--- config.mk ---
export PLATFORM = ihp-sg13g2
export DESIGN_NAME = axi_lite_master
export DESIGN_NICKNAME = d
export VERILOG_FILES = /design/src/rtl/axi_lite_master.sv
export SDC_FILE = /design/constraint.sdc
export NUM_CORES = 1
export LEC_CHECK = 0
export BUFFER_PORTS_ARGS = -buffer_cell sg13g2_buf_4
export CELL_PAD_IN_SITES_DETAIL_PLACEMENT = 1
export CELL_PAD_IN_SITES_GLOBAL_PLACEMENT = 1
export CORE_ASPECT_RATIO = 0.6
export CORE_MARGIN = 20
export CORE_UTILIZATION = 39
export CTS_BUF_LIST = sg13g2_buf_4 sg13g2_buf_8 sg13g2_buf_16
export DETAILED_ROUTE_END_ITERATION = 7
export MAX_ROUTING_LAYER = Metal4
export PLACE_DENSITY = 0.85
export SYNTH_ARGS = -nofsm -noshare
export SYNTH_HDL_FRONTEND = slang
export SYNTH_SLANG_ARGS = --single-unit
export TNS_END_PERCENT = 100
--- constraint.sdc ---
create_clock -name aclk -period 1.08 [get_ports aclk]
set_input_delay 0.108 -clock aclk [delete_from_list [all_inputs] [get_ports aclk]]
set_output_delay 0.108 -clock aclk [all_outputs]
set_load 0.005 [all_outputs]
--- src/rtl/axi_lite_master.sv ---
// AXI4-Lite master: turns single-word write/read commands into AXI4-Lite channel transactions.
// Build option AXI_LITE_MASTER_WSTRB_EN adds a wstrb_in port for per-write byte strobes.
//
// state        | meaning
// W_IDLE       | write path free, waiting for start_write
// W_ADDR_DATA  | AW and/or W beat still outstanding
// W_RESP       | both beats accepted, waiting for B
// R_IDLE       | read path free, waiting for start_read
// R_ADDR       | AR beat outstanding
// R_DATA       | waiting for R
module axi_lite_master #(
    parameter int ADDR_WIDTH = 32,
    parameter int DATA_WIDTH = 32
) (
    input  logic                      aclk,
    input  logic                      aresetn,
    input  logic                      start_write,
    input  logic [ADDR_WIDTH-1:0]     waddr,
    input  logic [DATA_WIDTH-1:0]     wdata,
`ifdef AXI_LITE_MASTER_WSTRB_EN
    input  logic [DATA_WIDTH/8-1:0]   wstrb_in,
`endif
    output logic                      w_busy,
    output logic                      w_done,
    output logic                      w_error,
    input  logic                      start_read,
    input  logic [ADDR_WIDTH-1:0]     raddr,
    output logic                      r_busy,
    output logic                      r_done,
    output logic                      r_error,
    output logic [DATA_WIDTH-1:0]     rdata,
    output logic [ADDR_WIDTH-1:0]     axi_awaddr,
    output logic [2:0]                axi_awprot,
    output logic                      axi_awvalid,
    input  logic                      axi_awready,
    output logic [DATA_WIDTH-1:0]     axi_wdata,
    output logic [DATA_WIDTH/8-1:0]   axi_wstrb,
    output logic                      axi_wvalid,
    input  logic                      axi_wready,
    input  logic [1:0]                axi_bresp,
    input  logic                      axi_bvalid,
    output logic                      axi_bready,
    output logic [ADDR_WIDTH-1:0]     axi_araddr,
    output logic [2:0]                axi_arprot,
    output logic                      axi_arvalid,
    input  logic                      axi_arready,
    input  logic [DATA_WIDTH-1:0]     axi_rdata,
    input  logic [1:0]                axi_rresp,
    input  logic                      axi_rvalid,
    output logic                      axi_rready
);

    localparam logic [1:0] W_IDLE      = 2'd0;
    localparam logic [1:0] W_ADDR_DATA = 2'd1;
    localparam logic [1:0] W_RESP      = 2'd2;

    localparam logic [1:0] R_IDLE = 2'd0;
    localparam logic [1:0] R_ADDR = 2'd1;
    localparam logic [1:0] R_DATA = 2'd2;

    logic [1:0] w_state;
    logic [1:0] r_state;
    logic       unused_resp;

    // Only resp[1] separates OKAY/EXOKAY from SLVERR/DECERR.
    assign unused_resp = axi_bresp[0] ^ axi_rresp[0];
    assign axi_awprot  = 3'b000;
    assign axi_arprot  = 3'b000;

    always_ff @(posedge aclk or negedge aresetn) begin
        if (!aresetn) begin
            w_state     <= W_IDLE;
            axi_awaddr  <= '0;
            axi_wdata   <= '0;
            axi_wstrb   <= '0;
            axi_awvalid <= 1'b0;
            axi_wvalid  <= 1'b0;
            axi_bready  <= 1'b0;
            w_busy      <= 1'b0;
            w_done      <= 1'b0;
            w_error     <= 1'b0;
        end else begin
            w_done <= 1'b0;
            case (w_state)
                W_IDLE: begin
                    if (start_write) begin
                        axi_awaddr  <= waddr;
                        axi_wdata   <= wdata;
`ifdef AXI_LITE_MASTER_WSTRB_EN
                        axi_wstrb   <= wstrb_in;
`else
                        axi_wstrb   <= '1;
`endif
                        axi_awvalid <= 1'b1;
                        axi_wvalid  <= 1'b1;
                        w_busy      <= 1'b1;
                        w_error     <= 1'b0;
                        w_state     <= W_ADDR_DATA;
                    end
                end
                W_ADDR_DATA: begin
                    if (axi_awready) axi_awvalid <= 1'b0;
                    if (axi_wready)  axi_wvalid  <= 1'b0;
                    // AW and W may complete in either order or together.
                    if ((!axi_awvalid || axi_awready) && (!axi_wvalid || axi_wready)) begin
                        axi_bready <= 1'b1;
                        w_state    <= W_RESP;
                    end
                end
                W_RESP: begin
                    if (axi_bvalid) begin
                        axi_bready <= 1'b0;
                        w_error    <= axi_bresp[1];
                        w_done     <= 1'b1;
                        w_busy     <= 1'b0;
                        w_state    <= W_IDLE;
                    end
                end
                default: w_state <= W_IDLE;
            endcase
        end
    end

    always_ff @(posedge aclk or negedge aresetn) begin
        if (!aresetn) begin
            r_state     <= R_IDLE;
            axi_araddr  <= '0;
            axi_arvalid <= 1'b0;
            axi_rready  <= 1'b0;
            rdata       <= '0;
            r_busy      <= 1'b0;
            r_done      <= 1'b0;
            r_error     <= 1'b0;
        end else begin
            r_done <= 1'b0;
            case (r_state)
                R_IDLE: begin
                    if (start_read) begin
                        axi_araddr  <= raddr;
                        axi_arvalid <= 1'b1;
                        r_busy      <= 1'b1;
                        r_error     <= 1'b0;
                        r_state     <= R_ADDR;
                    end
                end
                R_ADDR: begin
                    if (axi_arready) begin
                        axi_arvalid <= 1'b0;
                        axi_rready  <= 1'b1;
                        r_state     <= R_DATA;
                    end
                end
                R_DATA: begin
                    if (axi_rvalid) begin
                        axi_rready <= 1'b0;
                        rdata      <= axi_rdata;
                        r_error    <= axi_rresp[1];
                        r_done     <= 1'b1;
                        r_busy     <= 1'b0;
                        r_state    <= R_IDLE;
                    end
                end
                default: r_state <= R_IDLE;
            endcase
        end
    end

endmodule

==> out/qor.csv, run 1 <==
stage,metric,value,unit
setup_path,cp_num_cells,6,
finish,mostFrequentLayoutCell,buf_4,
detailed_routing,first_iter_violations,295,
setup_path,end_kind,register,
setup_path,crit_path_max_fanout,8,
detailed_routing,num_vias,5124,
setup_path,r2r_setup_slack,0.02,ns
pwr,leakage,555,nW
setup_path,critical-path-max-stage-delay,0.19,ns
detailed_routing,drtPass1Iterations,4,
setup_path,cp_num_buf_inv,3,
sta,drv_fanout,1,
place,dp_hpwl,23.6,mm
outcome,status,finished with violations,
grt,grtUsageTotal,17.7,%
floorplanning,dieWidth,249,um
setup_path,worstPathRequired,1.33,ns
setup_path,crit_start,w_state[1],
clock_tree,cts_buffer_depth,3,
place,dp_worst_setup_slack,-0.0207,ns
setup_path,crit_arrival,1.31,ns
grt,gr-total-overflow,0,
synth,synth_compound_area_share,2.05,%
synth,synth_cell_types,22,
setup_path,crit_chain,"nor2b_2, nor2b_2, buf_8, buf_8, buf_1, mux2_1",
detailed_routing,routedWlPerCell,45.1,um
detailed_routing,remaining_drc_errors,0,
floorplanning,die_h,166,um
finish,area_delta_synth_final,81.9,%
clock_tree,cts_buffers,49,
synth,synth_cells,355,
detailed_routing,routed-wl-metal3,15.1,mm
floorplanning,row_count,32,
place,io_buffers,281,
sta,skew,0.00649,ns
detailed_routing,top_layer_used,Metal4,
synth,syn_area,0.0103,mm^2
floorplanning,nWellTaps,0,
detailed_routing,viasPerCell,5.78,
synth,synthSimpleGateAreaFrac,2.09,%
synth,ys_ff_latch,144,
sta,finalCritPeriodShare,98.0,%
sta,final-setup-viol-count,0,
finish,layout_common_cells,"283 x buf_4, 142 x dfrbpq_1, 138 x dlygate4sd3_1",
setup_path,r2r-start,w_state[1],
setup_path,cp-start-kind,register,
setup_path,crit_path_end,axi_wdata[17],
job,maxCapViolations,0,
pwr,power_density,1400,mW/mm^2
sta,hold_viol,0,
synth,ys_seq_area_share,68.8,%
finish,drive_gt1_share,41.5,%
setup_path,criticalPathCategory,register to register,
detailed_routing,ant_nets,0,
sta,worst_slew_pin_slew,0.259,ns
setup_path,r2r_end,axi_wdata[17],
synth,synth_mux_area_share,22.7,%
clock_tree,h-tree-depth,5,
grt,grt_max_degree,17,
setup_path,crit_family,buffers and inverters,
sta,worst_slack,0.0218,ns
grt,grt_pass1_vias,5628,
pwr,irDropWorstVdd,27.1,mV
grt,grt_pass1_wl,55.7,mm
sta,slew_violations,0,
grt,antenna_found_initial,0,
clock_tree,clk_latency,0.37,ns
synth,synth_comb_area_leader,multiplexers,
synth,synth.avg_cell_area,28.9,um^2
worst_hold_path,hold_path_class,input pin to register,
setup_path,slowest_stage,dfrbpq_2,
sta,slew-limit-headroom,89.7,%
place,place_congestion,0.772,
clock_tree,clock-sinks,144,
clock_tree,cts_tree,done,
floorplanning,io_pins,290,
finish,nets,1013,
detailed_routing,metal2Wirelength,24.3,mm
finish,n_antenna_cell,0,
floorplanning,core_area,0.0253,mm^2
sta,fin_crit,1.06,ns
floorplanning,die_area,0.0413,mm^2
outcome,violations,max-fanout violations,
synth,yosys.area_share.xor_xnor,0,%
clock_tree,cts.reportedPaths.clkPinSlew,0.03,ns
sta,max_freq,0.945,GHz
setup_path,r2r_cells,6,
detailed_routing,routed_wl,39.9,mm
floorplanning,start_util,40.6,%
clock_tree,root_buffer,buf_8,
detailed_routing,wl_metal4,502,um
synth,ys.warnings.count,1,
sta,fin_hold_ws,0.0378,ns
==> flip-flops by register name, summed over array words and instances, names as in the netlist, 2 cells and up <==
signal and cells:
axi_araddr 32, axi_awaddr 32, axi_wdata 32, r_state 2, rdata 32, w_state 2
==> worst min-delay path: cells and delay by family <==
kind | cells | cell delay (ns)
compound gates | 2 | 0.15
buf+inv | 2 | 0.11
==> cell type report <==
cell class	instances	area (um^2)
Fill cell	1249	6610
Sequential cell	144	7060
Multi-Input combinational cell	173	2750
Tie cell	6	43.5
Clock inverter	16	87.1
Inverter	11	59.9
Timing Repair Buffer	487	7150
Clock buffer	49	1500
==> stage by stage <==
step           utilization [%]  area [um^2]  instances  setup TNS (ns)  power [mW]
6_report                  73.8        18700        886               0        26.1
5_1_grt                   73.8        18700        886         -0.0633        27.0
4_1_cts                   73.7        18600        882               0        25.6
3_5_place_dp              58.4        14800        679         -0.0780        18.6
3_3_place_gp              58.4        14700        677               0        18.3
2_1_floorplan                -        10300        360               0        14.1
==> power breakdown <==
group	switching, mW	internal, mW
clock network	2.16	4.44
logic	2.63	4.81
registers	1.33	10.8
==> logic make-up (layout without fill, tap and decap cells) <==
group | Yosys count | in the layout
AOI/OAI and AO/OA | 22 | 22
and+or+nand+nor | 23 | 23
DFF | 144 | 144
buffers and inverters | 37 | 563
other | 1 | 6
muxes | 128 | 128
==> worst min-delay path by stage <==
stage	from	cells after the start	slack (ns)	end
after floorplan	aresetn	0	0.21	axi_araddr[0]
after global placement	axi_rready	2	0.30	axi_rready
after detailed placement	waddr[30]	2	0.30	axi_awaddr[30]
after CTS	axi_rvalid	4	0.02	r_error
after global routing	axi_rvalid	4	0.05	r_error
final	axi_rvalid	4	0.04	r_error
==> cells in the mapped netlist <==
library cell,n,area share [%]
nor2b_1,3,0.27
tielo,1,0.071
mux2_1,128,23
buf_2,2,0.18
a21oi_1,3,0.27
nand3_1,1,0.088
nand4_1,1,0.11
a21o_1,2,0.25
nand3b_1,1,0.12
buf_4,4,0.57
nor2_1,5,0.35
dfrbpq_1,144,69
nand2b_1,4,0.35
o21ai_1,15,1.3
or2_1,2,0.18
nor3_2,1,0.16
inv_1,11,0.58
nor2b_2,2,0.25
buf_1,10,0.71
a22oi_1,2,0.21
buf_8,10,2.3
nand2_1,3,0.21
==> layer usage <==
layer,up-vias,global-route usage (%)
Metal1,2396,-
Metal2,2623,36.2
Metal3,105,17.1
Metal4,0,0.121
Metal5,-,-
==> what timing repair did <==
| action | in CTS | in global routing |
|---|---|---|
| setup buffers | 0 | 4 |
| hold buffers | 138 | 0 |
| endpoints found under the setup margin | 0 | 47 |
| endpoints found under the hold margin | 139 | 0 |
| gates resized for setup | 0 | 9 |
Note: power is estimated with default switching activity, not from simulation.
==> run 2, diff against run 1 <==
--- a/config.mk
+++ b/config.mk
@@ -8,10 +8,9 @@
 export BUFFER_PORTS_ARGS = -buffer_cell sg13g2_buf_4
 export CELL_PAD_IN_SITES_DETAIL_PLACEMENT = 1
 export CELL_PAD_IN_SITES_GLOBAL_PLACEMENT = 1
-export CORE_ASPECT_RATIO = 0.6
 export CORE_MARGIN = 20
 export CORE_UTILIZATION = 39
-export CTS_BUF_LIST = sg13g2_buf_4 sg13g2_buf_8 sg13g2_buf_16
+export CTS_BUF_LIST = sg13g2_buf_4
 export DETAILED_ROUTE_END_ITERATION = 7
 export MAX_ROUTING_LAYER = Metal4
 export PLACE_DENSITY = 0.85
==> out/qor.csv, run 2 (same netlist as run 1, synthesis figures left out) <==
stage,metric,value,unit
outcome,status,finished with violations,
outcome,violations,max-fanout violations,
grt,gr-total-overflow,0,
clock_tree,h-tree-depth,5,
setup_path,r2r-start,r_state[0],
floorplanning,die_area,0.0409,mm^2
setup_path,cp-start-kind,input pin,
detailed_routing,wl_metal4,609,um
finish,layout_common_cells,"334 x buf_4, 144 x dfrbpq_1, 138 x dlygate4sd3_1",
detailed_routing,num_vias,4898,
sta,skew,0.0191,ns
floorplanning,dieWidth,202,um
finish,nets,1001,
setup_path,crit_start,start_write,
floorplanning,nWellTaps,0,
finish,postLayoutCellArea,0.0176,mm^2
setup_path,worstPathRequired,1.35,ns
setup_path,r2r_end,r_state[1],
grt,grt_pass1_wl,52.2,mm
sta,worst_slack,0.0288,ns
setup_path,slowest_stage,dlygate4sd3_1,
place,dp_hpwl,22.1,mm
detailed_routing,metal2Wirelength,21.3,mm
finish,drive_gt1_share,41.8,%
finish,mostFrequentLayoutCell,buf_4,
setup_path,crit_arrival,1.32,ns
detailed_routing,drtPass1Iterations,4,
place,dp_worst_setup_slack,-0.0174,ns
floorplanning,start_util,39.9,%
setup_path,r2r_setup_slack,0.05,ns
floorplanning,die_h,202,um
place,io_buffers,281,
detailed_routing,first_iter_violations,253,
grt,grtUsageTotal,16.3,%
clock_tree,root_buffer,buf_4,
sta,drv_fanout,1,
sta,final-setup-viol-count,0,
detailed_routing,ant_nets,0,
sta,finalCritPeriodShare,97.3,%
sta,fin_tns_setup,0,ns
sta,max_freq,0.951,GHz
finish,n_antenna_cell,0,
detailed_routing,routed-wl-metal3,14.4,mm
pwr,power_density,1270,mW/mm^2
floorplanning,row_count,42,
grt,grt_max_degree,17,
setup_path,r2r_cells,4,
clock_tree,cts_tree,done,
floorplanning,core_area,0.0257,mm^2
place,place_congestion,0.777,
clock_tree,cts_buffer_depth,3,
setup_path,criticalPathCategory,input pin to register,
detailed_routing,remaining_drc_errors,0,
setup_path,crit_path_max_fanout,8,
setup_path,end_kind,register,
sta,fin_crit,1.05,ns
worst_hold_path,hp-start,axi_rvalid,
grt,grt_pass1_vias,5584,
pwr,irDropWorstVdd,14.0,mV
job,maxCapViolations,0,
detailed_routing,viasPerCell,5.60,
setup_path,crit_path_end,axi_wdata[7],
sta,slew_violations,0,
finish,area_delta_synth_final,71.9,%
sta,worst_slew_pin_slew,0.258,ns
sta,slew-limit-headroom,89.7,%
place,place_area,0.0145,mm^2
sta,hold_viol,0,
setup_path,crit_chain,"dlygate4sd3_1, buf_4, nor2b_2, nor2b_2, buf_4, buf_4, mux2_1",
setup_path,cp_common_cell,buf_4,
clock_tree,clock-sinks,144,
clock_tree,clk_latency,0.40,ns
grt,antenna_found_initial,0,
detailed_routing,routedWlPerCell,41.6,um
finish,fin_util,68.6,%
detailed_routing,routed_wl,36.4,mm
worst_hold_path,hold_path_class,input pin to register,
clock_tree,cts_buffers,49,
setup_path,critical-path-max-stage-delay,0.36,ns
clock_tree,cts.reportedPaths.clkPinSlew,0.04,ns
floorplanning,io_pins,290,
finish,fillerInstances,1339,
pwr,leakage,618,nW
sta,rsz0062_at_grt,false,
## run 2: changes by cell type in the layout (fill, tap and decap cells not counted), sizes merged
cell and change:
buf -12
## run 2: worst min-delay path by stage
stage | end | depth (start not counted)
6_report | axi_rready | 4
5_1_grt | axi_rready | 4
4_1_cts | axi_rready | 4
3_5_place_dp | axi_awaddr[23] | 2
3_3_place_gp | r_busy | 1
2_1_floorplan | axi_araddr[0] | 0
## run 2: report_power, final
part           switching (mW)  total, mW  internal (mW)
registers                1.19       11.9           10.7
logic                    2.48       7.23           4.75
clock network            1.57       3.28           1.70
total                    5.25       22.4           17.2
## run 2: per-layer routing
layer / GRT usage [%] / share of wire, % / vias up
Metal2: 32.0 / 59 / 2464
Metal3: 16.8 / 40 / 68
Metal4: 0.140 / 1.7 / 0
Metal1: - / - / 2366
Metal5: - / 0 / -
## run 2: worst max-delay path: cells and delay by family
kind,cells,cell delay [ns]
buffers and inverters,4,0.76
and+or+nand+nor,2,0.27
muxes,1,0.19
## run 2: layout make-up
class	instances	area [um^2]	area share, %
sequential	144	7050	40.0
timing repair buffer	475	6920	39.3
multi-input combinational	173	2750	15.6
clock buffer	49	711	4.04
clock inverter	16	87.1	0.494
inverter	11	59.9	0.340
tie	6	43.5	0.247
## run 2: repair_timing
| item | CTS | global route |
|---|---|---|
| endpoints found under the hold margin | 139 | 0 |
| hold buffers | 138 | 0 |
| setup buffers | 0 | 2 |
| resized for setup | 0 | 7 |
| endpoints found under the setup margin | 0 | 41 |
## run 2: through the flow
step | instances | hold slack (ns) | power, mW
floorplan | 360 | 0.205 | 14.1
global placement | 669 | 0.302 | 18.1
detailed placement | 669 | 0.304 | 18.4
CTS | 872 | 0.0512 | 21.9
global route | 874 | 0.0286 | 23.4
finish | 874 | 0.0697 | 22.4
==> run 3, diff against run 2 <==
--- a/config.mk
+++ b/config.mk
@@ -8,7 +8,7 @@
 export BUFFER_PORTS_ARGS = -buffer_cell sg13g2_buf_4
 export CELL_PAD_IN_SITES_DETAIL_PLACEMENT = 1
 export CELL_PAD_IN_SITES_GLOBAL_PLACEMENT = 1
-export CORE_MARGIN = 20
+export CORE_ASPECT_RATIO = 1.25
 export CORE_UTILIZATION = 39
 export CTS_BUF_LIST = sg13g2_buf_4
 export DETAILED_ROUTE_END_ITERATION = 7
==> out/qor.csv, run 3 (same netlist as run 1, synthesis figures left out) <==
stage,metric,value,unit
clock_tree,h-tree-depth,5,
setup_path,end_kind,register,
detailed_routing,num_vias,4998,
sta,hold_viol,0,
grt,gr-total-overflow,0,
grt,use_metal3,17.0,%
place,io_buffers,281,
sta,max_freq,0.973,GHz
grt,grt.busiest_layer,Metal2,
outcome,status,finished with violations,
detailed_routing,metal2Wirelength,21.7,mm
clock_tree,cts_tree,done,
detailed_routing,remaining_drc_errors,0,
pwr,power_density,1280,mW/mm^2
grt,grt_pass1_vias,5623,
grt,grt_pass1_wl,52.7,mm
place,dp_worst_setup_slack,-0.193,ns
finish,fillerInstances,1363,
pwr,irDropWorstVdd,17.5,mV
setup_path,criticalPathCategory,register to register,
clock_tree,cts_buffers,49,
grt,antenna_found_initial,0,
floorplanning,dieWidth,180,um
setup_path,crit_arrival,1.29,ns
setup_path,worstPathRequired,1.34,ns
clock_tree,cts.reportedPaths.clkPinSlew,0.04,ns
pwr,total_power,22.6,mW
sta,final-setup-viol-count,0,
finish,area_delta_synth_final,71.5,%
floorplanning,nWellTaps,0,
sta,skew,0.0237,ns
finish,fin_util,68.5,%
floorplanning,row_count,47,
detailed_routing,viasPerCell,5.72,
clock_tree,clk_latency,0.40,ns
clock_tree,root_buffer,buf_4,
clock_tree,cts_buffer_depth,3,
sta,worst_slew_pin_slew,0.277,ns
sta,fin_crit,1.03,ns
grt,grtUsageTotal,17.4,%
sta,fin_hold_ws,0.0222,ns
floorplanning,die_h,216,um
floorplanning,core_area,0.0257,mm^2
sta,finalCritPeriodShare,95.2,%
detailed_routing,drtPass1Iterations,5,
floorplanning,io_pins,290,
detailed_routing,routed-wl-metal3,14.2,mm
finish,layout_common_cells,"333 x buf_4, 144 x dfrbpq_1, 137 x dlygate4sd3_1",
floorplanning,die_area,0.0389,mm^2
pwr,leakage,615,nW
detailed_routing,wl_metal4,888,um
sta,worst_slack,0.0521,ns
detailed_routing,ant_nets,0,
grt,metal4_usage,0.640,%
job,maxCapViolations,0,
detailed_routing,routed_wl,36.9,mm
outcome,violations,max-fanout violations,
finish,drive_gt1_share,42.0,%
sta,drv_fanout,1,
place,place_area,0.0145,mm^2
finish,mostFrequentLayoutCell,buf_4,
setup_path,crit_path_max_fanout,7,
sta,slew-limit-headroom,89.0,%
place,place_congestion,0.770,
detailed_routing,routedWlPerCell,42.2,um
setup_path,cp-start-kind,register,
finish,nets,1001,
clock_tree,clock-sinks,144,
finish,postLayoutCellArea,0.0176,mm^2
grt,grtUsagemetal2,34.8,%
grt,grt_max_degree,17,
place,dp_hpwl,22.0,mm
detailed_routing,first_iter_violations,276,
sta,slew_violations,0,
finish,n_antenna_cell,0,
worst_hold_path,hold_path_class,input pin to register,
floorplanning,start_util,39.9,%
-- run 3: cell count changes in the layout (fill, tap and decap cells not counted) --
cell           previous run  this run
buf_8                     7         5
dlygate4sd3_1           138       137
buf_1                    25        24
buf_2                    20        25
buf_4                   334       333
-- run 3: path summary, 6_finish.rpt --
| check | from | to | slack [ns] | cells past startpoint |
|---|---|---|---|---|
| worst min register to register | axi_arvalid | axi_arvalid | 0.32 | 2 |
| max in group asynchronous | aresetn | axi_araddr[15] | 0.25 | 4 |
| min in group asynchronous | aresetn | w_state[0] | 0.34 | 2 |
| worst max-delay path | w_state[1] | axi_wdata[11] | 0.05 | 5 |
| worst min-delay path | axi_rvalid | r_error | 0.02 | 4 |
| worst max register to register | w_state[1] | axi_wdata[11] | 0.05 | 5 |
-- run 3: stage by stage --
stage | setup TNS, ns | cells
6_report | 0 | 874
5_1_grt | -0.00125 | 874
4_1_cts | 0 | 874
3_5_place_dp | -1.64 | 670
3_3_place_gp | 0 | 669
2_1_floorplan | 0 | 360
-- run 3: worst max-delay path, stage by stage (launching register included) --
cell	delay (ns)
dfrbpq_1	0.18
nor2b_2	0.07
nor2b_2	0.16
buf_2	0.13
buf_2	0.16
mux2_1	0.20
-- run 3: where the power goes --
| part | internal (mW) | total (mW) | switching, mW |
|---|---|---|---|
| Combinational | 4.71 | 7.23 | 2.52 |
| Sequential | 10.7 | 12.0 | 1.26 |
| Clock | 1.70 | 3.33 | 1.63 |
-- run 3: what timing repair did --
item	CTS	global route
hold buffers	137	0
setup endpoints to repair	8	41
resized for setup	1	10
setup buffers	2	0
endpoints found under the hold margin	139	0
-- run 3: per-layer routing --
| layer | vias up | part of all wire (%) |
|---|---|---|
| Metal5 | - | 0 |
| Metal4 | 0 | 2.4 |
| Metal3 | 87 | 39 |
| Metal2 | 2550 | 59 |
| Metal1 | 2361 | - |
-- run 3: layout make-up --
type	count	area, um^2	share of cell area, %
sequential	144	7050	40.1
inverter	11	59.9	0.340
multi-input combinational	173	2750	15.6
timing repair buffer	475	6880	39.1
clock buffer	49	711	4.04
clock inverter	16	87.1	0.495
tie	6	43.5	0.248
